This run uses the ASAP7 PDK with modified .lib files. The gates' delay, capacitance and power values were changed, so the results differ from those of the original ASAP7. The other PDK files (.lef, .gds, wire RC) are unchanged.

`config.mk`:
```
export PLATFORM = asap7
export DESIGN_NAME = sync_fifo_flat
export DESIGN_NICKNAME = d
export VERILOG_FILES = /design/src/rtl/fifo_pkg.sv /design/src/rtl/sync_fifo_if.sv /design/src/rtl/fifo_ram.sv /design/src/rtl/sync_fifo.sv /design/src/flat_wrapper.sv
export SDC_FILE = /design/constraint.sdc
export NUM_CORES = 1
export LEC_CHECK = 0
export ABC_AREA = 1
export BUFFER_PORTS_ARGS = -buffer_cell BUFx2_ASAP7_75t_R
export CAP_MARGIN = 10
export CORE_AREA = 1 1 22.8 23
export CORNER = TC
export DETAILED_ROUTE_END_ITERATION = 16
export DIE_AREA = 0 0 23.8 24
export GPL_TIMING_DRIVEN = 0
export HOLD_SLACK_MARGIN = 12.0
export PLACE_DENSITY_LB_ADDON = 0.25
export SYNTH_ARGS = -nofsm -noshare
export SYNTH_HDL_FRONTEND = slang
export SYNTH_SLANG_ARGS = --single-unit
export TC_NLDM_LIB_FILES = /design/modified/asap7sc7p5t_AO_RVT_TT_nldm_211120.lib /design/modified/asap7sc7p5t_INVBUF_RVT_TT_nldm_220122.lib /design/modified/asap7sc7p5t_OA_RVT_TT_nldm_211120.lib /design/modified/asap7sc7p5t_SIMPLE_RVT_TT_nldm_211120.lib /design/modified/asap7sc7p5t_SEQ_RVT_TT_nldm_220123.lib
```
`constraint.sdc`:
```
# times in ps, capacitances in fF
create_clock -name clk -period 230 [get_ports clk]
set_clock_uncertainty 20 [all_clocks]
set_input_delay 0 -clock clk [delete_from_list [all_inputs] [get_ports clk]]
set_output_delay 0 -clock clk [all_outputs]
set_load 5 [all_outputs]
```
`src/rtl/fifo_pkg.sv`:
```
// Shared sizing helpers and parameter checks for the single-clock FIFO.
package fifo_pkg;

  localparam int DEF_WIDTH = 32'sd8;
  localparam int DEF_DEPTH = 32'sd16;

  function automatic int addr_width(input int depth);
    return (depth > 32'sd1) ? $clog2(depth) : 32'sd1;
  endfunction

  function automatic int ptr_width(input int depth);
    return addr_width(depth) + 32'sd1;
  endfunction

  function automatic bit is_pow2(input int v);
    return (v >= 32'sd2) && ((v & (v - 32'sd1)) == 32'sd0);
  endfunction

  function automatic bit levels_ok(input int depth, input int af, input int ae);
    return (af >= 32'sd1) && (af <= depth) && (ae >= 32'sd0) && (ae <= depth - 32'sd1);
  endfunction

endpackage

```
`src/rtl/sync_fifo_if.sv`:
```
// Handshake, data and status bundle between the FIFO and its producer/consumer.
interface sync_fifo_if #(
  parameter int WIDTH = 8,
  parameter int DEPTH = 16
);
  localparam int CW = fifo_pkg::ptr_width(DEPTH);

  logic             flush;
  logic             wr_en;
  logic [WIDTH-1:0] wr_data;
  logic             rd_en;
  logic [WIDTH-1:0] rd_data;
  logic             rd_valid;
  logic             full_flag;
  logic             empty_flag;
  logic             almost_full;
  logic             almost_empty;
  logic [CW-1:0]    data_count;
  logic             overflow;
  logic             underflow;

  modport master (
    output flush, wr_en, wr_data, rd_en,
    input  rd_data, rd_valid, full_flag, empty_flag, almost_full, almost_empty,
           data_count, overflow, underflow
  );

  modport slave (
    input  flush, wr_en, wr_data, rd_en,
    output rd_data, rd_valid, full_flag, empty_flag, almost_full, almost_empty,
           data_count, overflow, underflow
  );
endinterface

```
`src/rtl/fifo_ram.sv`:
```
// Simple dual-port RAM with synchronous write and registered read; the array itself is never reset.
module fifo_ram import fifo_pkg::*; #(
  parameter int WIDTH = DEF_WIDTH,
  parameter int DEPTH = DEF_DEPTH,
  localparam int AW   = addr_width(DEPTH)
) (
  input  logic             clk,
  input  logic             rstn,
  input  logic             we,
  input  logic [AW-1:0]    waddr,
  input  logic [WIDTH-1:0] wdata,
  input  logic             re,
  input  logic [AW-1:0]    raddr,
  output logic [WIDTH-1:0] rdata
);

  logic [WIDTH-1:0] mem_q [DEPTH];
  logic [WIDTH-1:0] rdata_q;
  logic [WIDTH-1:0] rdata_d;

  // Storage array write port
  always_ff @(posedge clk) begin
    if (we) begin
      mem_q[waddr] <= wdata;
    end
  end

  // Read data holds unless a pop is performed
  always_comb begin
    rdata_d = re ? mem_q[raddr] : rdata_q;
  end

  // Output data register
  always_ff @(posedge clk or negedge rstn) begin
    if (!rstn) begin
      rdata_q <= {WIDTH{1'b0}};
    end else begin
      rdata_q <= rdata_d;
    end
  end

  assign rdata = rdata_q;

endmodule

```
`src/rtl/sync_fifo.sv`:
```
// Single-clock FIFO with occupancy count, programmable thresholds, synchronous flush
// and registered overflow/underflow pulses.
module sync_fifo import fifo_pkg::*; #(
  parameter int WIDTH    = DEF_WIDTH,
  parameter int DEPTH    = DEF_DEPTH,
  parameter int AF_LEVEL = DEPTH - 2,
  parameter int AE_LEVEL = 2
) (
  input logic        clk,
  input logic        rstn,
  sync_fifo_if.slave bus
);

  localparam int AW = addr_width(DEPTH);
  localparam int CW = ptr_width(DEPTH);

  typedef logic [AW:0]   ptr_t;
  typedef logic [CW-1:0] cnt_t;

  localparam ptr_t PTR_ONE = ptr_t'(32'd1);
  localparam cnt_t CNT_ONE = cnt_t'(32'd1);
  localparam cnt_t AF_C    = cnt_t'(AF_LEVEL);
  localparam cnt_t AE_C    = cnt_t'(AE_LEVEL);

  if (!is_pow2(DEPTH)) begin : g_bad_depth
    $error("sync_fifo: DEPTH must be a power of two and at least 2");
  end
  if (!levels_ok(DEPTH, AF_LEVEL, AE_LEVEL)) begin : g_bad_levels
    $error("sync_fifo: AF_LEVEL or AE_LEVEL out of range");
  end

  ptr_t wr_ptr_q, wr_ptr_d;
  ptr_t rd_ptr_q, rd_ptr_d;
  cnt_t count_q, count_d;
  logic full_q, full_d;
  logic empty_q, empty_d;
  logic af_q, af_d;
  logic ae_q, ae_d;
  logic rd_valid_q, rd_valid_d;
  logic ovf_q, ovf_d;
  logic udf_q, udf_d;
  logic acc_wr_s;
  logic acc_rd_s;

  // Acceptance, pointer/count update and post-update flag derivation
  always_comb begin
    acc_wr_s = bus.wr_en & ~full_q & ~bus.flush;
    acc_rd_s = bus.rd_en & ~empty_q & ~bus.flush;
    wr_ptr_d = wr_ptr_q;
    rd_ptr_d = rd_ptr_q;
    count_d  = count_q;

    if (bus.flush) begin
      wr_ptr_d = '0;
      rd_ptr_d = '0;
      count_d  = '0;
    end else begin
      wr_ptr_d = acc_wr_s ? (wr_ptr_q + PTR_ONE) : wr_ptr_q;
      rd_ptr_d = acc_rd_s ? (rd_ptr_q + PTR_ONE) : rd_ptr_q;
      case ({acc_wr_s, acc_rd_s})
        2'b10:   count_d = count_q + CNT_ONE;
        2'b01:   count_d = count_q - CNT_ONE;
        default: count_d = count_q;
      endcase
    end

    // Wrap bit distinguishes full from empty when the addresses coincide
    empty_d    = (wr_ptr_d == rd_ptr_d);
    full_d     = (wr_ptr_d[AW-1:0] == rd_ptr_d[AW-1:0]) && (wr_ptr_d[AW] != rd_ptr_d[AW]);
    af_d       = (count_d >= AF_C);
    ae_d       = (count_d <= AE_C);
    rd_valid_d = acc_rd_s;
    ovf_d      = bus.wr_en & full_q & ~bus.flush;
    udf_d      = bus.rd_en & empty_q & ~bus.flush;
  end

  // Pointer, count, flag and pulse registers
  always_ff @(posedge clk or negedge rstn) begin
    if (!rstn) begin
      wr_ptr_q   <= '0;
      rd_ptr_q   <= '0;
      count_q    <= '0;
      full_q     <= 1'b0;
      empty_q    <= 1'b1;
      af_q       <= 1'b0;
      ae_q       <= 1'b1;
      rd_valid_q <= 1'b0;
      ovf_q      <= 1'b0;
      udf_q      <= 1'b0;
    end else begin
      wr_ptr_q   <= wr_ptr_d;
      rd_ptr_q   <= rd_ptr_d;
      count_q    <= count_d;
      full_q     <= full_d;
      empty_q    <= empty_d;
      af_q       <= af_d;
      ae_q       <= ae_d;
      rd_valid_q <= rd_valid_d;
      ovf_q      <= ovf_d;
      udf_q      <= udf_d;
    end
  end

  fifo_ram #(
    .WIDTH (WIDTH),
    .DEPTH (DEPTH)
  ) u_ram (
    .clk   (clk),
    .rstn  (rstn),
    .we    (acc_wr_s),
    .waddr (wr_ptr_q[AW-1:0]),
    .wdata (bus.wr_data),
    .re    (acc_rd_s),
    .raddr (rd_ptr_q[AW-1:0]),
    .rdata (bus.rd_data)
  );

  assign bus.rd_valid     = rd_valid_q;
  assign bus.full_flag    = full_q;
  assign bus.empty_flag   = empty_q;
  assign bus.almost_full  = af_q;
  assign bus.almost_empty = ae_q;
  assign bus.data_count   = count_q;
  assign bus.overflow     = ovf_q;
  assign bus.underflow    = udf_q;

endmodule

```
`src/flat_wrapper.sv`:
```
// flat-port wrapper written by rule: the top's interface ports become plain ports
module sync_fifo_flat import fifo_pkg::*;
#(
  parameter int WIDTH    = DEF_WIDTH,
  parameter int DEPTH    = DEF_DEPTH,
  parameter int AF_LEVEL = DEPTH - 2,
  parameter int AE_LEVEL = 2
)
  (clk, rstn, bus_flush, bus_wr_en, bus_wr_data, bus_rd_en, bus_rd_data, bus_rd_valid, bus_full_flag, bus_empty_flag, bus_almost_full, bus_almost_empty, bus_data_count, bus_overflow, bus_underflow);
  sync_fifo_if #(.WIDTH(WIDTH), .DEPTH(DEPTH)) bus_i ();
  input logic clk;
  input logic rstn;
  input wire logic [$bits(bus_i.flush)-1:0] bus_flush;
  input wire logic [$bits(bus_i.wr_en)-1:0] bus_wr_en;
  input wire logic [$bits(bus_i.wr_data)-1:0] bus_wr_data;
  input wire logic [$bits(bus_i.rd_en)-1:0] bus_rd_en;
  output wire logic [$bits(bus_i.rd_data)-1:0] bus_rd_data;
  output wire logic [$bits(bus_i.rd_valid)-1:0] bus_rd_valid;
  output wire logic [$bits(bus_i.full_flag)-1:0] bus_full_flag;
  output wire logic [$bits(bus_i.empty_flag)-1:0] bus_empty_flag;
  output wire logic [$bits(bus_i.almost_full)-1:0] bus_almost_full;
  output wire logic [$bits(bus_i.almost_empty)-1:0] bus_almost_empty;
  output wire logic [$bits(bus_i.data_count)-1:0] bus_data_count;
  output wire logic [$bits(bus_i.overflow)-1:0] bus_overflow;
  output wire logic [$bits(bus_i.underflow)-1:0] bus_underflow;
  assign bus_i.flush = bus_flush;
  assign bus_i.wr_en = bus_wr_en;
  assign bus_i.wr_data = bus_wr_data;
  assign bus_i.rd_en = bus_rd_en;
  assign bus_rd_data = bus_i.rd_data;
  assign bus_rd_valid = bus_i.rd_valid;
  assign bus_full_flag = bus_i.full_flag;
  assign bus_empty_flag = bus_i.empty_flag;
  assign bus_almost_full = bus_i.almost_full;
  assign bus_almost_empty = bus_i.almost_empty;
  assign bus_data_count = bus_i.data_count;
  assign bus_overflow = bus_i.overflow;
  assign bus_underflow = bus_i.underflow;
  sync_fifo #(.WIDTH(WIDTH), .DEPTH(DEPTH), .AF_LEVEL(AF_LEVEL), .AE_LEVEL(AE_LEVEL)) u_core (.clk(clk), .rstn(rstn), .bus(bus_i));
endmodule
```
`asap7_excerpts/config.mk`:
```
# Excerpt of asap7/config.mk
# The design's config.mk overrides what is set with ?=.
export DONT_USE_CELLS          = *x1p*_ASAP7* *xp*_ASAP7*
export DONT_USE_CELLS          += SDF* ICG*
export IO_PLACER_H             ?= M4
export IO_PLACER_V             ?= M5
export MIN_ROUTING_LAYER       ?= M2
export MIN_CLK_ROUTING_LAYER   ?= M4
export MAX_ROUTING_LAYER       ?= M7
```
`asap7_excerpts/tech.lef`:
```
# Excerpt of asap7/lef/asap7_tech_1x_201209.lef
LAYER M2
  TYPE ROUTING ;
  DIRECTION HORIZONTAL ;
  WIDTH 0.018 ;
  PITCH 0.045 0.036 ;
END M2
LAYER M3
  TYPE ROUTING ;
  DIRECTION VERTICAL ;
  PITCH 0.036 ;
  WIDTH 0.018 ;
END M3
LAYER M4
  TYPE ROUTING ;
  DIRECTION HORIZONTAL ;
  PITCH 0.048 ;
  WIDTH 0.024 ;
END M4
LAYER M5
  TYPE ROUTING ;
  DIRECTION VERTICAL ;
  PITCH 0.048 ;
  WIDTH 0.024 ;
END M5
LAYER M6
  TYPE ROUTING ;
  DIRECTION HORIZONTAL ;
  PITCH 0.064 ;
  WIDTH 0.032 ;
END M6
LAYER M7
  TYPE ROUTING ;
  DIRECTION VERTICAL ;
  PITCH 0.064 ;
  WIDTH 0.032 ;
  TYPE ROUTING ;
  DIRECTION VERTICAL ;
END M7
# Excerpt of asap7/lef/asap7sc7p5t_28_R_1x_220121a.lef
SITE asap7sc7p5t
  CLASS CORE ;
  SIZE 0.054 BY 0.270 ;
END asap7sc7p5t
```
`asap7_excerpts/setRC.tcl`:
```
# Excerpt of asap7/setRC.tcl
# Resistance in kohm and capacitance in fF, per um of wire. Final timing uses extracted values instead.
set_layer_rc -layer M2 -resistance 4.62311E-02 -capacitance 1.84542E-01
set_layer_rc -layer M3 -resistance 3.63251E-02 -capacitance 1.53955E-01
set_layer_rc -layer M4 -resistance 2.03083E-02 -capacitance 1.89434E-01
set_layer_rc -layer M5 -resistance 1.93005E-02 -capacitance 1.71593E-01
set_layer_rc -layer M6 -resistance 1.18619E-02 -capacitance 1.76146E-01
set_layer_rc -layer M7 -resistance 1.25311E-02 -capacitance 1.47030E-01
set_wire_rc -signal -resistance 3.23151E-02 -capacitance 1.73323E-01
set_wire_rc -clock -resistance 5.13971E-02 -capacitance 1.44549E-01
```
`asap7_excerpts/modified/cells.lib`:
```
/* modified .lib: these are not the original PDK's values */
/* Excerpt of the modified library that the flow read. It holds, for a selection of cell families,
   the type with the most total area after synthesis of the first run. Some cells of the worst setup
   path after synthesis of the first run are included. Delay tables are given for some arcs of that
   path, cut to the rows and columns near its slews and loads. Of an arc's conditions, only those
   that set its delay on the path are kept. The other tables are samples, cut to their first index
   points. All files have the units and conditions of the first. Everything else is left out. */
/* /design/modified/asap7sc7p5t_AO_RVT_TT_nldm_211120.lib (modified) */
library (asap7sc7p5t_AO_RVT_TT_nldm_211120) {
  delay_model : table_lookup;
  capacitive_load_unit (1,ff);
  leakage_power_unit : "1pW";
  time_unit : "1ps";
  voltage_unit : "1V";
  nom_voltage : 0.7;
  lu_table_template (delay_template_7x7_x1) {
    variable_1 : input_net_transition;
    variable_2 : total_output_net_capacitance;
  }
  cell (AO21x1_ASAP7_75t_R) {
    area : 0.08748;
    leakage_power () {
      value : 76.4398;
    }
    pin (Y) {
      direction : output;
      function : "(A1 * A2) + (B)";
    }
    pin (A1) {
      direction : input;
      capacitance : 0.733953;
    }
    pin (A2) {
      direction : input;
      capacitance : 0.752426;
    }
    pin (B) {
      direction : input;
      capacitance : 0.753373;
    }
  }
  cell (AOI21x1_ASAP7_75t_R) {
    area : 0.11664;
    pin (Y) {
      direction : output;
      function : "(!A1 * !B) + (!A2 * !B)";
      timing () {
        related_pin : "A2";
        timing_sense : negative_unate;
        timing_type : combinational;
        cell_rise (delay_template_7x7_x1) {
          index_1 ("5, 10, 20");
          index_2 ("0.36, 0.72, 1.44");
          values ( \
            "5.46609, 6.35711, 8.11115", \
            "6.3271, 7.20731, 8.98299", \
            "7.73084, 8.75211, 10.6452" \
          );
        }
      }
    }
    pin (A1) {
      direction : input;
      capacitance : 1.46853;
    }
    pin (A2) {
      direction : input;
      capacitance : 1.27154;
    }
    pin (B) {
      direction : input;
      capacitance : 1.49737;
    }
  }
}
/* /design/modified/asap7sc7p5t_INVBUF_RVT_TT_nldm_220122.lib (modified) */
library (asap7sc7p5t_INVBUF_RVT_TT_nldm_211120) {
  lu_table_template (delay_template_7x7_x1) {
    variable_1 : input_net_transition;
    variable_2 : total_output_net_capacitance;
  }
  cell (BUFx2_ASAP7_75t_R) {
    area : 0.0729;
    leakage_power () {
      value : 79.1271;
    }
    pin (Y) {
      direction : output;
      function : "A";
      timing () {
        related_pin : "A";
        timing_sense : positive_unate;
        timing_type : combinational;
        cell_rise (delay_template_7x7_x1) {
          index_1 ("5, 10");
          index_2 ("1.44, 2.88, 5.76");
          values ( \
            "10.969, 13.1166, 16.9866", \
            "12.1204, 14.2229, 18.1638" \
          );
        }
      }
    }
    pin (A) {
      direction : input;
      capacitance : 0.603735;
    }
  }
  cell (INVx1_ASAP7_75t_R) {
    area : 0.04374;
    leakage_power () {
      value : 38.3691;
    }
    pin (Y) {
      direction : output;
      function : "!A";
    }
    pin (A) {
      direction : input;
      capacitance : 0.712917;
    }
  }
  cell (INVx2_ASAP7_75t_R) {
    area : 0.05832;
    pin (Y) {
      direction : output;
      function : "!A";
      timing () {
        related_pin : "A";
        timing_sense : negative_unate;
        timing_type : combinational;
        cell_fall (delay_template_7x7_x1) {
          index_1 ("10, 20, 40, 80");
          index_2 ("1.44, 2.88, 5.76");
          values ( \
            "4.31274, 5.80523, 8.56043", \
            "5.6611, 7.65667, 10.683", \
            "7.43388, 10.1921, 14.2966", \
            "9.69925, 13.5146, 19.2579" \
          );
        }
      }
    }
    pin (A) {
      direction : input;
      capacitance : 1.37173;
    }
  }
}
/* /design/modified/asap7sc7p5t_OA_RVT_TT_nldm_211120.lib (modified) */
library (asap7sc7p5t_OA_RVT_TT_nldm_211120) {
  lu_table_template (delay_template_7x7_x1) {
    variable_1 : input_net_transition;
    variable_2 : total_output_net_capacitance;
  }
  power_lut_template (power_template_7x7_x1) {
    variable_1 : input_transition_time;
    variable_2 : total_output_net_capacitance;
  }
  cell (OA21x2_ASAP7_75t_R) {
    area : 0.10206;
    leakage_power () {
      value : 174.266;
    }
    pin (Y) {
      direction : output;
      function : "(A1 * B) + (A2 * B)";
      timing () {
        related_pin : "A1";
        timing_sense : positive_unate;
        timing_type : combinational;
        cell_rise (delay_template_7x7_x1) {
          index_1 ("5, 10, 20");
          index_2 ("1.44, 2.88, 5.76");
          values ( \
            "18.9314, 22.2414, 27.9865", \
            "20.2964, 23.6042, 29.3422", \
            "23.2675, 26.5251, 32.2731" \
          );
        }
      }
      internal_power () {
        related_pin : "B";
        when : "(!A1 * A2)";
        rise_power (power_template_7x7_x1) {
          index_1 ("5, 10, 20");
          index_2 ("1.44, 2.88");
          values ( \
            "0.151036, 0.158335", \
            "0.147816, 0.154895", \
            "0.144177, 0.147455" \
          );
        }
      }
    }
    pin (A1) {
      direction : input;
      capacitance : 0.63234;
    }
    pin (A2) {
      direction : input;
      capacitance : 0.666776;
    }
    pin (B) {
      direction : input;
      capacitance : 0.652826;
    }
  }
}
/* /design/modified/asap7sc7p5t_SIMPLE_RVT_TT_nldm_211120.lib (modified) */
library (asap7sc7p5t_SIMPLE_RVT_TT_nldm_211120) {
  lu_table_template (delay_template_7x7_x1) {
    variable_1 : input_net_transition;
    variable_2 : total_output_net_capacitance;
  }
  power_lut_template (power_template_7x7_x1) {
    variable_1 : input_transition_time;
    variable_2 : total_output_net_capacitance;
  }
  cell (AND3x1_ASAP7_75t_R) {
    area : 0.08748;
    leakage_power () {
      value : 64.4864;
    }
    pin (Y) {
      direction : output;
      function : "(A * B * C)";
      timing () {
        related_pin : "A";
        timing_sense : positive_unate;
        timing_type : combinational;
        cell_rise (delay_template_7x7_x1) {
          index_1 ("5, 10, 20");
          index_2 ("0.72, 1.44");
          values ( \
            "18.3987, 21.5759", \
            "19.4872, 22.7041", \
            "21.8947, 25.0191" \
          );
        }
      }
    }
    pin (A) {
      direction : input;
      capacitance : 0.678218;
    }
    pin (B) {
      direction : input;
      capacitance : 0.635967;
    }
    pin (C) {
      direction : input;
      capacitance : 0.635133;
    }
  }
  cell (FAx1_ASAP7_75t_R) {
    area : 0.20412;
    leakage_power () {
      value : 169.751;
    }
    pin (CON) {
      direction : output;
      function : "(!A * !B) + (!A * !CI) + (!B * !CI)";
      timing () {
        related_pin : "CI";
        timing_sense : negative_unate;
        timing_type : combinational;
        when : "(!A * B)";
        cell_rise (delay_template_7x7_x1) {
          index_1 ("5, 10");
          index_2 ("0.72, 1.44, 2.88");
          values ( \
            "11.4881, 15.1025, 22.1835", \
            "12.4448, 16.0441, 23.131" \
          );
        }
      }
    }
    pin (SN) {
      direction : output;
      function : "(A * B * !CI) + (A * !B * CI) + (!A * B * CI) + (!A * !B * !CI)";
    }
    pin (A) {
      direction : input;
      capacitance : 1.6808;
    }
    pin (B) {
      direction : input;
      capacitance : 1.83697;
    }
    pin (CI) {
      direction : input;
      capacitance : 1.3749;
    }
  }
  cell (NAND2x1_ASAP7_75t_R) {
    area : 0.08748;
    leakage_power () {
      value : 61.1278;
    }
    pin (Y) {
      direction : output;
      function : "(!A) + (!B)";
      timing () {
        related_pin : "B";
        timing_sense : negative_unate;
        timing_type : combinational;
        cell_rise (delay_template_7x7_x1) {
          index_1 ("5, 10");
          index_2 ("0.72, 1.44, 2.88");
          values ( \
            "4.79883, 6.54508, 9.88614", \
            "5.79234, 7.5061, 10.8541" \
          );
        }
        cell_fall (delay_template_7x7_x1) {
          index_1 ("5, 10, 20, 40");
          index_2 ("0.72, 1.44, 2.88");
          values ( \
            "3.71771, 4.93607, 7.30808", \
            "4.64193, 5.85646, 8.21626", \
            "5.82301, 7.47202, 10.115", \
            "7.35511, 9.63254, 13.2052" \
          );
        }
      }
      internal_power () {
        related_pin : "B";
        rise_power (power_template_7x7_x1) {
          index_1 ("5, 10, 20");
          index_2 ("0.72, 1.44, 2.88");
          values ( \
            "0.238491, 0.247978, 0.255662", \
            "0.229108, 0.236541, 0.245139", \
            "0.219827, 0.225482, 0.234049" \
          );
        }
      }
    }
    pin (A) {
      direction : input;
      capacitance : 1.11891;
    }
    pin (B) {
      direction : input;
      capacitance : 1.11907;
    }
  }
  cell (NOR2x1_ASAP7_75t_R) {
    area : 0.08748;
    leakage_power () {
      value : 43.4933;
    }
    pin (Y) {
      direction : output;
      function : "(!A * !B)";
      timing () {
        related_pin : "A";
        timing_sense : negative_unate;
        timing_type : combinational;
        cell_rise (delay_template_7x7_x1) {
          index_1 ("5, 10, 20");
          index_2 ("0.72, 1.44");
          values ( \
            "7.69181, 10.017", \
            "8.93795, 11.2815", \
            "10.9165, 13.5242" \
          );
        }
      }
    }
    pin (A) {
      direction : input;
      capacitance : 1.06144;
    }
    pin (B) {
      direction : input;
      capacitance : 1.07821;
    }
  }
  cell (OR3x1_ASAP7_75t_R) {
    area : 0.08748;
    leakage_power () {
      value : 69.1505;
    }
    pin (Y) {
      direction : output;
      function : "(A) + (B) + (C)";
      timing () {
        related_pin : "A";
        timing_sense : positive_unate;
        timing_type : combinational;
        cell_rise (delay_template_7x7_x1) {
          index_1 ("5, 10");
          index_2 ("0.72, 1.44");
          values ( \
            "9.31329, 11.4555", \
            "10.4863, 12.6244" \
          );
        }
      }
    }
    pin (A) {
      direction : input;
      capacitance : 0.66249;
    }
    pin (B) {
      direction : input;
      capacitance : 0.619429;
    }
    pin (C) {
      direction : input;
      capacitance : 0.61975;
    }
  }
  cell (TIEHIx1_ASAP7_75t_R) {
    area : 0.04374;
    leakage_power () {
      value : 0.561173;
    }
    pin (H) {
      direction : output;
      function : "1";
    }
  }
  cell (XOR2x2_ASAP7_75t_R) {
    area : 0.16038;
    leakage_power () {
      value : 117.255;
    }
    pin (Y) {
      direction : output;
      function : "(A * !B) + (!A * B)";
      timing () {
        related_pin : "A";
        timing_sense : positive_unate;
        timing_type : combinational;
        when : "!B";
        cell_rise (delay_template_7x7_x1) {
          index_1 ("5, 10");
          index_2 ("1.44, 2.88");
          values ( \
            "19.7097, 23.0524", \
            "20.7419, 24.0823" \
          );
        }
      }
    }
    pin (A) {
      direction : input;
      capacitance : 0.948462;
    }
    pin (B) {
      direction : input;
      capacitance : 1.00119;
    }
  }
}
/* /design/modified/asap7sc7p5t_SEQ_RVT_TT_nldm_220123.lib (modified) */
library (asap7sc7p5t_SEQ_RVT_TT_nldm_220123) {
  lu_table_template (delay_template_7x7) {
    variable_1 : input_net_transition;
    variable_2 : total_output_net_capacitance;
  }
  power_lut_template (passive_power_template_7x1) {
    variable_1 : input_transition_time;
  }
  cell (DFFASRHQNx1_ASAP7_75t_R) {
    area : 0.37908;
    pin (QN) {
      direction : output;
      function : "IQN";
      timing () {
        related_pin : "CLK";
        timing_sense : non_unate;
        timing_type : rising_edge;
        cell_fall (delay_template_7x7) {
          index_1 ("5, 10, 20");
          index_2 ("2.88, 5.76, 11.52");
          values ( \
            "51.7564, 62.0969, 78.7402", \
            "53.088, 63.4284, 80.0754", \
            "55.6758, 66.018, 82.6664" \
          );
        }
      }
    }
    pin (CLK) {
      direction : input;
      capacitance : 0.50456;
    }
    pin (D) {
      direction : input;
      capacitance : 0.61223;
    }
    pin (RESETN) {
      direction : input;
      capacitance : 0.806371;
    }
    pin (SETN) {
      direction : input;
      capacitance : 1.1766;
    }
    ff (IQN,IQNN) {
      clear : "!SETN";
      clocked_on : "CLK";
      next_state : "!D";
      preset : "!RESETN";
    }
  }
  cell (DFFHQNx1_ASAP7_75t_R) {
    area : 0.2916;
    leakage_power () {
      value : 225.142;
    }
    pin (QN) {
      direction : output;
      function : "IQN";
    }
    pin (CLK) {
      direction : input;
      capacitance : 0.517462;
      internal_power () {
        when : "(!D * !QN)";
        fall_power (passive_power_template_7x1) {
          index_1 ("5, 10");
          values ( \
            "0.487761, 0.484844" \
          );
        }
      }
    }
    pin (D) {
      direction : input;
      capacitance : 0.609116;
    }
    ff (IQN,IQNN) {
      clocked_on : "CLK";
      next_state : "!D";
    }
  }
}
```
# results with the modified .lib
==> Yosys cells after proc, flatten, opt, wreduce, memory -nomap -nowiden <==
Memory sizes are Yosys's and may differ from the RTL's. A register that Yosys moved wholly into a read port is not among the register bits.
Index checks and enable logic that the tools add are counted.
{ "op_classes": {"add_sub_neg": 4, "order_cmp": 2, "n_eq_ne": 5, "muxes": 8, "n_bitwise": 11, "n_reduce_logical": 2} }
{ "ops": {"columns": ["cell", "n"], "rows": [
  ["$mux W5", 5],
  ["$add A5 B1 Y5 const B", 3],
  ["$pmux W5 S2", 1],
  ["$and A1 B1 Y1", 8],
  ["$eq A5 B5 Y1", 1],
  ["$ge A5 B4 Y1 const B", 1],
  ["$le A5 B2 Y1 const B", 1],
  ["$sub A5 B1 Y5 const B", 1],
  ["$eq A4 B4 Y1", 1],
  ["$not A1 Y1", 3],
  ["$eq A2 B1 Y1 const B", 1],
  ["$eq A2 B2 Y1 const B", 1],
  ["$mux W1", 2],
  ["$logic_and A1 B1 Y1", 1],
  ["$logic_not A1 Y1", 1],
  ["$ne A1 B1 Y1", 1]
]} }
{ "totals": {"regBits": 22, "ram_bits": 128, "inputBits": 13, "output_inout_bits": 20, "elab_cells": 43, "mem_count": 1} }
{ "memory_table": {"columns": ["memory", "words", "word_bits", "read_ports", "rd_clocked_by_memory_dff", "wr", "line_no", "text"], "rows": [
  ["u_core.u_ram.mem_q", 16, 8, 1, 1, 1, "fifo_ram.sv:17", "logic [WIDTH-1:0] mem_q [DEPTH];"]
]} }

==> Longest topological paths before layout <==
Gate-level depths: netlist of the first run.
{ "depth": {"ltp_word": 7, "depth_mapped": 15, "mapped_depth_nobuf": 15} }

==> By module <==
A second synthesis of the first run with hierarchy kept.
{ "hier_totals": {"cells_unflattened": 1065, "area_unflattened_um2": 131.745} }
{ "modules_own_cells": {"columns": ["mod", "n_inst", "cells_each", "area_per_inst_um2", "seq_area_each_um2"], "rows": [
  ["fifo_ram", 1, 897, 110.648, 40.357],
  ["sync_fifo", 1, 168, 21.097, 8.340]
]} }

==> Worst setup path before layout of the first run <==
Ideal clock, no wire load.
{ "synth_timing": {"kind": "reg2reg", "startpoint": "register u_core.empty_q (netlist: u_core.bus.empty_flag)", "endpoint": "register u_core.af_q (netlist: u_core.bus.almost_full)", "setup_ps": 14.3, "t_arrival_ps": 192.2, "slack_ps": 3.6, "stages_incl_launch_ff": 16, "path_buffers": 0, "period_less_slack_ps": 226.4, "path_cell_list": "DFFASRHQNx1 > NAND2x2 > INVx2 > NAND3x2 > INVx2 > FAx1 > INVx1 > NAND3x1 > INVx1 > AOI21x1 > NAND2x1 > NAND2x1 > NAND2x1 > NAND2x1 > NAND2x1 > NAND2x1"} }
{ "synth_between": {"elab_chain_cells": 7} }
{ "synth_rtl": {"columns": ["item", "line_no", "text"], "rows": [
  ["start: declaration", "sync_fifo.sv:36", "logic empty_q, empty_d;"],
  ["start signal: assignment", "sync_fifo.sv:95", "empty_q <= empty_d;"],
  ["$not A1 Y1 *", "sync_fifo.sv:48", "acc_rd_s = bus.rd_en & ~empty_q & ~bus.flush;"],
  ["$and A1 B1 Y1 * (2 in a row)", "sync_fifo.sv:48", null],
  ["$eq A2 B1 Y1 or $eq A2 B2 Y1 (tied branches)", "sync_fifo.sv:60", "case ({acc_wr_s, acc_rd_s})"],
  ["$pmux W5 S2 *", "sync_fifo.sv:60", null],
  ["$mux W5 *", "sync_fifo.sv:53", "if (bus.flush) begin"],
  ["$ge A5 B4 Y1 *", "sync_fifo.sv:70", "af_d = (count_d >= AF_C);"],
  ["net u_core.af_d", "sync_fifo.sv:37", "logic af_q, af_d;"],
  ["end signal: assignment", "sync_fifo.sv:85", "af_q <= 1'b0;"],
  ["end signal: assignment", "sync_fifo.sv:96", "af_q <= af_d;"],
  ["end: declaration", "sync_fifo.sv:37", null]
]} }
Mark *: on every way through the listed nets, which the timed path passes. The rest lies on a longest branch.

==> Final worst setup path of the first run <==
{ "layout_timing": {"startpoint": "register u_core.full_q (netlist: u_core.bus.full_flag)", "endpoint": "memory u_core.u_ram.mem_q[13][2]"} }
{ "layout_between": {"elab_chain_cells": 5} }
{ "layout_rtl": {"columns": ["item", "line_no", "text"], "rows": [
  ["start: declaration", "sync_fifo.sv:35", "logic full_q, full_d;"],
  ["start signal: assignment", "sync_fifo.sv:94", "full_q <= full_d;"],
  ["$not A1 Y1", "sync_fifo.sv:47", "acc_wr_s = bus.wr_en & ~full_q & ~bus.flush;"],
  ["$and A1 B1 Y1 (2 in a row)", "sync_fifo.sv:47", null],
  ["$mux W1", "fifo_ram.sv:23", "if (we) begin"],
  ["$mux W1 (not written as such)", "fifo_ram.sv:24", "mem_q[waddr] <= wdata;"],
  ["end: declaration", "fifo_ram.sv:17", null]
]} }
No other way between the ends.

==> Cells and area after synthesis of the first run, for the excerpt's cell types <==
{ "synth_cells_by_type": {"columns": ["cell_type", "n", "total_area_um2"], "rows": [
  ["DFFHQNx1", 128, 37.325],
  ["NAND2x1", 277, 24.232],
  ["OA21x2", 122, 12.451],
  ["DFFASRHQNx1", 30, 11.372],
  ["AO21x1", 62, 5.424],
  ["NOR2x1", 52, 4.549],
  ["INVx1", 101, 4.418],
  ["BUFx2", 35, 2.552],
  ["AOI21x1", 12, 1.400],
  ["OR3x1", 11, 0.962],
  ["XOR2x2", 5, 0.802],
  ["INVx2", 8, 0.467],
  ["AND3x1", 3, 0.262],
  ["FAx1", 1, 0.204],
  ["TIEHIx1", 1, 0.044],
  ["types not in the excerpt (17)", 86, 10.425],
  ["total", 934, 116.888]
]} }

==> Slew, load and delay along the worst setup path after synthesis of the first run <==
Ideal clock, no wire load.
{ "synth_path_start": {"kind": "reg2reg", "launch_clock_arrival_ps": 0.0} }
{ "synth_path_arcs": {"columns": ["cell_type", "arc", "edges", "input_slew_ps", "load_cap_fF", "arc_delay_ps", "out_arrival_ps"], "rows": [
  ["DFFASRHQNx1", "CLK -> QN", "rise -> fall", 0.0, 3.42, 52.4, 52.4],
  ["NAND2x2", "A -> Y", "fall -> rise", 32.0, 5.55, 16.3, 68.7],
  ["INVx2", "A -> Y", "rise -> fall", 19.9, 4.83, 9.7, 78.4],
  ["NAND3x2", "A -> Y", "fall -> rise", 11.7, 5.20, 11.6, 90.0],
  ["INVx2", "A -> Y", "rise -> fall", 21.5, 2.13, 6.8, 96.8],
  ["FAx1", "CI -> CON", "fall -> rise", 7.2, 2.28, 19.6, 116.4],
  ["INVx1", "A -> Y", "rise -> fall", 37.7, 1.30, 9.7, 126.1],
  ["NAND3x1", "C -> Y", "fall -> rise", 10.6, 1.80, 11.8, 137.9],
  ["INVx1", "A -> Y", "rise -> fall", 16.3, 1.27, 6.8, 144.7],
  ["AOI21x1", "A2 -> Y", "fall -> rise", 7.4, 1.12, 7.7, 152.5],
  ["NAND2x1", "B -> Y", "rise -> fall", 10.9, 1.08, 5.4, 157.8],
  ["NAND2x1", "A -> Y", "fall -> rise", 6.3, 1.12, 7.1, 164.9],
  ["NAND2x1", "B -> Y", "rise -> fall", 9.5, 1.12, 5.2, 170.2],
  ["NAND2x1", "B -> Y", "fall -> rise", 6.9, 2.39, 9.1, 179.3],
  ["NAND2x1", "B -> Y", "rise -> fall", 15.8, 1.83, 7.5, 186.8],
  ["NAND2x1", "B -> Y", "fall -> rise", 9.3, 0.61, 5.4, 192.2]
]} }
{ "synth_capture": {"t_arrival_ps": 192.2, "required_time_ps": 195.7, "slack_ps": 3.6} }

# results with the modified .lib
==> results of run 1 <==
==> registers in the layout, summed over array words and instances (netlist names) <==
register and cells:
u_core.bus.rd_valid 1, u_core.rd_ptr_q 5, u_core.bus.underflow 1, u_core.u_ram.mem_q 128
u_core.bus.empty_flag 1, u_core.bus.full_flag 1, u_core.bus.almost_full 1, u_core.bus.data_count 5
u_core.wr_ptr_q 5, u_core.bus.overflow 1, u_core.u_ram.rdata 8, u_core.bus.almost_empty 1
==> worst max-delay path, delay by kind of cell (launching register included) <==
family | cells | cell delay (ps)
simple gates | 3 | 70
buf+inv | 2 | 40
compound gates | 1 | 21
flops | 1 | 53
==> final timing paths <==
check	to	slack, ps	cells after the start
min reg2reg	u_core.u_ram.mem_q[7][5]	25	2
max	u_core.u_ram.mem_q[13][2]	3	6
max reg2reg	u_core.u_ram.mem_q[13][2]	3	6
min in group asynchronous	u_core.u_ram.rdata[5]	20	9
max in group asynchronous	u_core.bus.empty_flag	120	9
min	u_core.u_ram.mem_q[9][3]	15	8
==> per-layer routing <==
layer  vias to the layer above  wire (um)  track usage, %
M6                           0          0               0
M3                         228       1410            12.3
M2                        4606       1270            14.5
M5                           0         34            1.09
M4                          32        138            1.66
M1                        3330          -               -
M7                           -          0               0
==> cell usage after synthesis, types with 5 or more instances <==
library cell,count,area (um^2)
BUFx3,14,1.22
NOR2x1,52,4.55
DFFHQNx1,128,37.3
NAND3x1,11,1.76
AO21x1,62,5.42
NAND2x1,277,24.2
OR3x1,11,0.962
BUFx2,35,2.55
AOI21x1,12,1.40
XOR2x2,5,0.802
OA21x2,122,12.5
INVx1,101,4.42
DFFASRHQNx1,30,11.4
INVx2,8,0.467
AO32x1,32,3.73
==> kinds of logic after synthesis <==
group,count (synthesis)
compound gates,233
simple gates,367
other cells,1
buf+inv,168
flops,158
xor+xnor,6
fa+ha+maj,1
==> where the power goes <==
part	internal, mW	switching (mW)
logic	0.226	0.313
registers	0.783	0.0612
clock network	0.458	0.397
total	1.47	0.771
==> cell type report <==
class	instances	area (um^2)	area share, %
plain buffers	55	4.72	3.32
clock buffers	23	6.04	4.25
clock inverters	9	0.700	0.492
inverters	113	5.22	3.67
multi-input cells	607	59.2	41.7
flip-flops and latches	158	48.7	34.3
well taps	162	4.72	3.32
tie cells	30	1.31	0.923
repair buffers	150	11.5	8.08
==> placed cells by master, fill, tap and decap left out, drive strengths merged <==
cell       count
XOR2           6
AO21          64
OAI21          3
AND3           4
NOR2          55
TIEHI         30
NAND3         12
AOI21         12
BUF          228
AO32          32
AND4           1
OA21         122
FA             1
NAND2        281
INV          122
DFFHQN       128
AND2           3
OR3           11
DFFASRHQN     30
==> timing repair <==
action / in CTS / in global routing
endpoints found under the hold margin: 188 / 0
endpoints found under the setup margin: 56 / 62
hold buffers: 84 / 0
gates cloned: 0 / 0
resized for setup: 4 / 19
pin swaps: 3 / 19
setup buffers: 9 / 25
==> per-stage QoR <==
step | util (%) | total power [mW] | setup WS (ps) | instance area [um^2] | TNS [ps]
4_1_cts | 29.2 | 2.24 | -4.51 | 139 | -84.4
6_report | 29.9 | 2.24 | 2.84 | 142 | 0
3_5_place_dp | 26.3 | 1.36 | -12.9 | 125 | -396
5_1_grt | 29.9 | 2.30 | -4.37 | 142 | -19.1
3_3_place_gp | 26.3 | 1.36 | -12.4 | 125 | -392
2_1_floorplan | - | 1.26 | 3.57 | 118 | 0
==> flow_summary.ini, run 1 <==
[final_layout]
n_antenna_cell = 0
drive_gt1_share_pct = 35.2
syn2layout_area_growth_pct = 21.6
fillers = 2235
final_nets = 1146
instances_no_fill = 1307

[logic_synthesis]
yosys_warnings = 1
syn_inst = 934
synthAdderAreaFrac_pct = 0.175
synth_simple_gate_area_share_pct = 28.8
ys_seq_elements = 158
async_flop_share_pct = 19.0
synth_area_per_cell_um2 = 0.125
syn-cell-area_um2 = 117
synth_comb_area_leader = simple AND/OR/NAND/NOR gates
yosysSeqAreaShare_pct = 41.7
yosysUniqueCellTypes = 32
ys.flop_type = DFFHQNx1
synth_xor_area_share_pct = 0.836
synth_compound_area_share_pct = 20.2

[drt]
drt_wl_total_mm = 2.85
post_drt_wl_per_cell_um = 2.18
drcViolationCount = 0
dr_total_vias = 8196
dr.pass1.iters = 3
drt-initial-drc-count = 119
viasPerCell = 6.27
drtAntennaViolNets = 0

[critical_path]
cp_data_arrival_time_ps = 247
required_ps = 249
worst-setup-path-type = reg -> reg
startpoint = u_core.bus.full_flag
path_max_fanout = 10
end_kind = register
worst_setup_path_start_kind = register
reg2reg_from = u_core.bus.full_flag
critical-path-max-stage-delay_ps = 53
cpMaxStageDelayCell = DFFASRHQNx1
crit_chain = NAND2x2, BUFx3, NOR2x1, NAND2x1, BUFx3, OA21x2
cpMostUsedCell = BUFx3

[worst_hold_path]
worstHoldStart = bus_wr_data[3]
min_path_type = in -> reg

[power]
ir_drop_mv = 8.82
leakage_nw = 103
cellPowerDensity_nw_per_um2 = 15700

[floorplanning]
die_h_um = 24
die_area_um2 = 571
initial_core_util_pct = 24.6
row_count = 81
io_pins = 33
core_area_um2 = 476
fp.dieW_um = 23.8

[sta]
worstMarginPinSlew_ps = 94.1
setup_violations = 0
whs_ps = 14.6
max_freq_mhz = 4400
min_period_ps = 227
finalHoldViolations = 0
drv_slew = 0
slew_headroom_pct = 70.6
rsz0062_at_grt = true
finalCritPeriodShare_pct = 98.8

[placement]
portBuffers = 32
place_inst = 1157
gp_congestion = 0.563
dp_hpwl_mm = 2.03

[cts]
clock_sinks = 158
htreeDepth = 4
cts_tree = built
path_clk_slew_ps = 10
cts_buffer_depth = 2
clk_latency_ps = 55
numCtsBuffers = 17
root_buffer = BUFx8

[global_routing]
gr-total-overflow = 0
grt_pass1_vias = 7533
grt_pass1_wl_mm = 4.24
grt_max_degree = 31
track_usage_pct = 6.08

[flow_run]
maxCapViolations = 0

[status]
status = finished, final reports clean
Note: power is estimated with default switching activity, not from simulation.
==> run 2: changes to the inputs <==
--- a/config.mk
+++ b/config.mk
@@ -5,13 +5,12 @@
 export SDC_FILE = /design/constraint.sdc
 export NUM_CORES = 1
 export LEC_CHECK = 0
-export ABC_AREA = 1
 export BUFFER_PORTS_ARGS = -buffer_cell BUFx2_ASAP7_75t_R
 export CAP_MARGIN = 10
-export CORE_AREA = 1 1 22.8 23
+export CORE_AREA = 1 1 22.1 22.3
 export CORNER = TC
 export DETAILED_ROUTE_END_ITERATION = 16
-export DIE_AREA = 0 0 23.8 24
+export DIE_AREA = 0 0 23.1 23.3
 export GPL_TIMING_DRIVEN = 0
 export HOLD_SLACK_MARGIN = 12.0
 export PLACE_DENSITY_LB_ADDON = 0.25
# results with the modified .lib
==> run 2 against run 1 <==
Against the previous run: power fell by 9.9%; highest routed layer unchanged; register-to-register slack got worse by 20 ps; sequential power fell by 2.7%; largest cell class unchanged; synthesized area fell by 5.9%; synthesized cell count fell by 9.0%; the flow now finishes with violations (negative setup slack).
==> flow_summary.ini, run 2 <==
[final_layout]
drive_gt1_share_pct = 44.9
multiInputGateArea_um2 = 53.4
final_common_cell = BUFx2
finish.utilization_pct = 32.0
final_nets = 1110
layout_common_cells = BUFx2, NAND2x1, DFFHQNx1, INVx1, AO21x1
regArea_um2 = 48.7
n_antenna_cell = 0
instances_no_fill = 1265
largest_register_ffs = 128
top_register = u_core.u_ram.mem_q
fillers = 2108
syn2layout_area_growth_pct = 28.9

[power]
pwr-share-clk_pct = 37.0
seq_power_share_pct = 40.7
comb_power_share_pct = 22.3
cellPowerDensity_nw_per_um2 = 14200
swShare_pct = 34.9
intPower_mw = 1.31
leakage_nw = 110
ir_drop_mv = 5.92
switchingPower_uw = 703

[floorplanning]
row_count = 78
fp.dieW_um = 23.1
die_area_um2 = 538
initial_core_util_pct = 24.8
io_pins = 33
die_h_um = 23.3
core_area_um2 = 444

[global_routing]
track_usage_pct = 7.05
grt_pass1_vias = 7287
gr-total-overflow = 0
grt_max_degree = 31
grt_pass1_wl_mm = 4.52

[logic_synthesis]
synth_common_cells = NAND2x1, DFFHQNx1, INVx1, AO21x1, NOR2x1
syn_inst = 850
synth_area_leaders = DFFHQNx1, NAND2x1, DFFASRHQNx1
synth_area_per_cell_um2 = 0.129
ys_seq_elements = 158
yosys.cell_count.top_type = NAND2x1
yosysSeqAreaShare_pct = 44.3
syn-cell-area_um2 = 110
ys.flop_type = DFFHQNx1
yosysUniqueCellTypes = 35
yosys_warnings = 1
yosysTopAreaCellShare_pct = 33.9
async_flop_share_pct = 19.0
yosysTopAreaCell = DFFHQNx1

[critical_path]
end_kind = register
critPathTopFamily = compound AO/OA/AOI/OAI gates
worst_setup_path_start_kind = register
reg2reg_from = u_core.bus.full_flag
cpMostUsedCell = BUFx3
path_buf_inv = 3
worst-setup-path-type = reg -> reg
required_ps = 262
crit_chain = BUFx3, BUFx6f, BUFx3, AND3x1, OA21x2, XNOR2x2, AO21x1, AO221x1, OA211x2
r2r-end = u_core.bus.empty_flag
critical-path-max-stage-delay_ps = 41
reg2reg_slack_ps = -17
path_max_fanout = 3
cpMaxStageDelayCell = DFFASRHQNx1
worstRegToRegCells = 9
cp_data_arrival_time_ps = 279

[sta]
rsz0062_at_grt = true
tns_ps = -93.4
min_period_ps = 247
finalHoldViolations = 0
drv_slew = 0
worstMarginPinSlew_ps = 98.2
setup_violations = 19
max_freq_mhz = 4050
finalCritPeriodShare_pct = 107
setup_slack_ps = -17.0
slew_headroom_pct = 69.3

[drt]
drt_wl_total_mm = 3.21
drcViolationCount = 0
post_drt_wl_per_cell_um = 2.54
dr.pass1.iters = 4
drtAntennaViolNets = 0
drt-initial-drc-count = 205
viasPerCell = 6.82
dr_total_vias = 8623

[status]
status = finished, violations left
violations = negative setup slack

[cts]
htreeDepth = 4
clk_latency_ps = 57
clock_sinks = 158
root_buffer = BUFx4
cts_buffer_depth = 2
path_clk_slew_ps = 12
cts_tree = built
numCtsBuffers = 17

[placement]
portBuffers = 31
dp_hpwl_mm = 2.10
place_inst = 1066
gp_congestion = 0.571
dp_slack_ps = -43.5

[worst_hold_path]
min_path_type = in -> async

[flow_run]
maxCapViolations = 0
run 2: layout make-up:
| type | count | share of cell area (%) |
|---|---|---|
| clock buffers | 20 | 2.88 |
| clock inverters | 12 | 1.36 |
| plain buffers | 54 | 4.39 |
| flip-flops and latches | 158 | 34.3 |
| multi-input cells | 528 | 37.7 |
| well taps | 156 | 3.21 |
| inverters | 98 | 3.08 |
| repair buffers | 209 | 12.1 |
| tie cells | 30 | 0.925 |
run 2: power by group through the flow:
stage                     combinational (mW)  clock (mW)  sequential (mW)
after floorplan                        0.321           0            0.833
after global placement                 0.402           0            0.838
after detailed placement               0.402           0            0.838
after CTS                              0.444       0.752            0.822
after global routing                   0.467       0.775            0.825
final                                  0.449       0.745            0.821
run 2: worst max-delay path by stage:
| stage | startpoint | to | slack, ps | cells after the start |
|---|---|---|---|---|
| floorplan | u_core.bus.full_flag | u_core.bus.almost_full | -28 | 9 |
| global route | u_core.bus.full_flag | u_core.bus.almost_full | -24 | 10 |
| detailed placement | u_core.bus.full_flag | u_core.bus.almost_full | -44 | 9 |
| CTS | u_core.bus.full_flag | u_core.bus.almost_full | -17 | 10 |
| global placement | u_core.bus.full_flag | u_core.bus.almost_full | -43 | 9 |
| finish | u_core.bus.full_flag | u_core.bus.empty_flag | -17 | 9 |
run 2: repair_timing:
item / 4_1_cts / 5_1_grt
endpoints found under the setup margin: 123 / 96
setup buffers: 22 / 29
hold buffers: 129 / 0
pin swaps: 20 / 14
gates cloned: 0 / 6
resized for setup: 59 / 53
hold endpoints to repair: 188 / 0
run 2: logic make-up (layout without fill, tap and decap cells):
group	after synthesis	after routing	share of synthesized area, %
other	1	30	0.0398
adders and majority gates	1	1	0.186
xor gates and xnor gates	12	12	1.78
AOI/OAI and AO/OA	248	248	23.5
buffers and inverters	164	393	8.57
and+or+nand+nor	266	267	21.7
DFF	158	158	44.3
run 2: worst register-to-register path, stage delays in order (launching register included):
cell	delay (ps)
DFFASRHQNx1	41
BUFx3	15
BUFx6f	11
BUFx3	10
AND3x1	20
OA21x2	24
XNOR2x2	33
AO21x1	13
AO221x1	20
OA211x2	34
run 2: through the flow:
| step | hold slack (ps) | total power [mW] | instance area [um^2] |
|---|---|---|---|
| 2_1_floorplan | -40.5 | 1.15 | 111 |
| 3_3_place_gp | -6.07 | 1.24 | 118 |
| 3_5_place_dp | -6.35 | 1.24 | 118 |
| 4_1_cts | 13.6 | 2.02 | 137 |
| 5_1_grt | 13.5 | 2.07 | 142 |
| 6_report | 13.0 | 2.02 | 142 |
run 2: layer usage:
metal  share of wire (%)  GRT usage (%)  routed length (um)  up-vias
M4                   7.7           1.67                 246       24
M1                     -              -                   -     3280
M6                     0              0                   0        0
M2                    44           18.0                1410     4907
M7                     0              0                   0        -
M5                  0.84           1.03                  27        0
M3                    47           13.6                1520      412
==> run 3: changes to the inputs <==
--- a/config.mk
+++ b/config.mk
@@ -14,6 +14,8 @@
 export GPL_TIMING_DRIVEN = 0
 export HOLD_SLACK_MARGIN = 12.0
 export PLACE_DENSITY_LB_ADDON = 0.25
+export RECOVER_POWER = 100
+export SKIP_CTS_REPAIR_TIMING = 1
 export SYNTH_ARGS = -nofsm -noshare
 export SYNTH_HDL_FRONTEND = slang
 export SYNTH_SLANG_ARGS = --single-unit
==> constraint.sdc (replaced) <==
# times in ps, capacitances in fF
create_clock -name clk -period 283 [get_ports clk]
set_clock_uncertainty 20 [all_clocks]
set_input_delay 0 -clock clk [delete_from_list [all_inputs] [get_ports clk]]
set_output_delay 0 -clock clk [all_outputs]
set_load 5 [all_outputs]
# results with the modified .lib
==> run 3 against run 2 <==
Against the previous run: the run now ends clean; core utilization down 2.2 points; sequential power decreased by 19%; final area is 6.9% lower; power fell by 18%; via count shrank 5.1%; setup slack gained 24 ps; flip-flop and latch count unchanged; critical path type unchanged; largest power group unchanged.
==> flow_summary.ini, run 3 (synthesis gave the netlist of run 2 again) <==
[critical_path]
startpoint = u_core.bus.full_flag
critical-path-max-stage-delay_ps = 59
crit_chain = AND2x2, AND4x1, BUFx2, AND3x1, BUFx3, BUFx3, NOR2x1, AO21x1
worst_setup_path_start_kind = register
cpMostUsedCell = BUFx3
reg2reg_slack_ps = 7
path_max_fanout = 10
reg2reg_from = u_core.bus.full_flag
worst-setup-path-type = reg -> reg
cpMaxStageDelayCell = DFFASRHQNx1
worstRegToRegCells = 8
required_ps = 315
cp_data_arrival_time_ps = 307
r2r-end = u_core.u_ram.mem_q[1][5]
end_kind = register

[floorplanning]
initial_core_util_pct = 24.8
fp.dieW_um = 23.1
io_pins = 33
die_h_um = 23.3
core_area_um2 = 444
die_area_um2 = 538
row_count = 78

[sta]
min_period_ps = 276
max_freq_mhz = 3630
worstMarginPinSlew_ps = 99.5
whs_ps = 12.7
drv_slew = 0
setup_slack_ps = 7.47
setup_violations = 0
finalCritPeriodShare_pct = 97.4
finalHoldViolations = 0
slew_headroom_pct = 68.9

[cts]
numCtsBuffers = 17
htreeDepth = 4
clock_sinks = 158
cts_buffer_depth = 2
clk_latency_ps = 58
root_buffer = BUFx4
path_clk_slew_ps = 12
cts_tree = built

[drt]
dr.pass1.iters = 6
drt-initial-drc-count = 177
dr_total_vias = 8186
drtAntennaViolNets = 0
post_drt_wl_per_cell_um = 2.55
drt_wl_total_mm = 3.05
drcViolationCount = 0
viasPerCell = 6.85

[power]
cellPowerDensity_nw_per_um2 = 12500
comb_power_share_pct = 20.9
leakage_nw = 94.7
switchingPower_uw = 572
seq_power_share_pct = 40.5
swShare_pct = 34.7
ir_drop_mv = 4.90
intPower_mw = 1.08
pwr-share-clk_pct = 38.6

[placement]
place_inst = 1066
dpl_cell_area_um2 = 118
gp_congestion = 0.576
portBuffers = 31
dp_slack_ps = 3.41
dp_hpwl_mm = 2.08

[final_layout]
regArea_um2 = 48.7
multiInputGateArea_um2 = 51.8
finish.utilization_pct = 29.8
instances_no_fill = 1195
fillers = 2057
largest_register_ffs = 128
syn2layout_area_growth_pct = 20.1
final_nets = 1040
drive_gt1_share_pct = 39.0
final_common_cell = BUFx2
top_register = u_core.u_ram.mem_q
fin_area_um2 = 132
layout_common_cells = BUFx2, NAND2x1, DFFHQNx1, INVx1, AO21x1
n_antenna_cell = 0

[status]
status = finished, final reports clean

[global_routing]
gr-total-overflow = 0
grt_max_degree = 31
grt_pass1_vias = 6710
grt_pass1_wl_mm = 4.19
track_usage_pct = 6.63

[worst_hold_path]
min_to = u_core.rd_ptr_q[2]
worstHoldStart = bus_flush
holdPathStages = 9
min_path_type = in -> reg

[flow_run]
maxCapViolations = 0
==> run 3: routing by layer <==
| metal | GRT usage [%] | vias up | wire, um |
|---|---|---|---|
| M2 | 16.6 | 4660 | 1360 |
| M5 | 1.34 | 2 | 35 |
| M1 | - | 3141 | - |
| M7 | 0 | - | 0 |
| M4 | 1.82 | 33 | 199 |
| M3 | 12.5 | 350 | 1450 |
| M6 | 0 | 0 | 0 |
==> run 3: worst max-delay path by stage <==
| stage | depth (start not counted) | slack [ps] | to |
|---|---|---|---|
| after floorplan | 9 | 21 | u_core.bus.almost_full |
| after global placement | 9 | 4 | u_core.bus.almost_full |
| after detailed placement | 9 | 3 | u_core.bus.almost_full |
| after CTS | 9 | -1 | u_core.bus.almost_full |
| after global routing | 11 | -0.2 | u_core.bus.almost_full |
| final | 8 | 7 | u_core.u_ram.mem_q[1][5] |
==> run 3: power groups by stage <==
stage	Clock, mW	Sequential, mW	Combinational [mW]
detailed placement	0	0.681	0.323
global placement	0	0.681	0.323
CTS	0.644	0.669	0.324
floorplan	0	0.677	0.261
global route	0.664	0.672	0.361
finish	0.637	0.668	0.345
==> run 3: cell type report <==
cell class	count	share of cell area (%)
Multi-Input combinational cell	527	39.2
Sequential cell	158	36.9
Timing Repair Buffer	128	7.09
Buffer	66	3.70
Tap cell	156	3.45
Clock buffer	20	3.28
Inverter	98	3.25
Clock inverter	12	2.14
Tie cell	30	0.994
==> run 3: per-stage QoR <==
step	setup TNS [ps]	power [mW]
finish	0	1.65
global route	-0.238	1.70
CTS	-1.25	1.64
detailed placement	0	1.00
global placement	0	1.00
floorplan	0	0.938
==> run 3: critical path, delay by kind of cell, from the launching register on <==
kind | cells | cell delay [ps]
simple gates | 4 | 107
flops | 1 | 59
compound gates | 1 | 14
buf+inv | 3 | 63
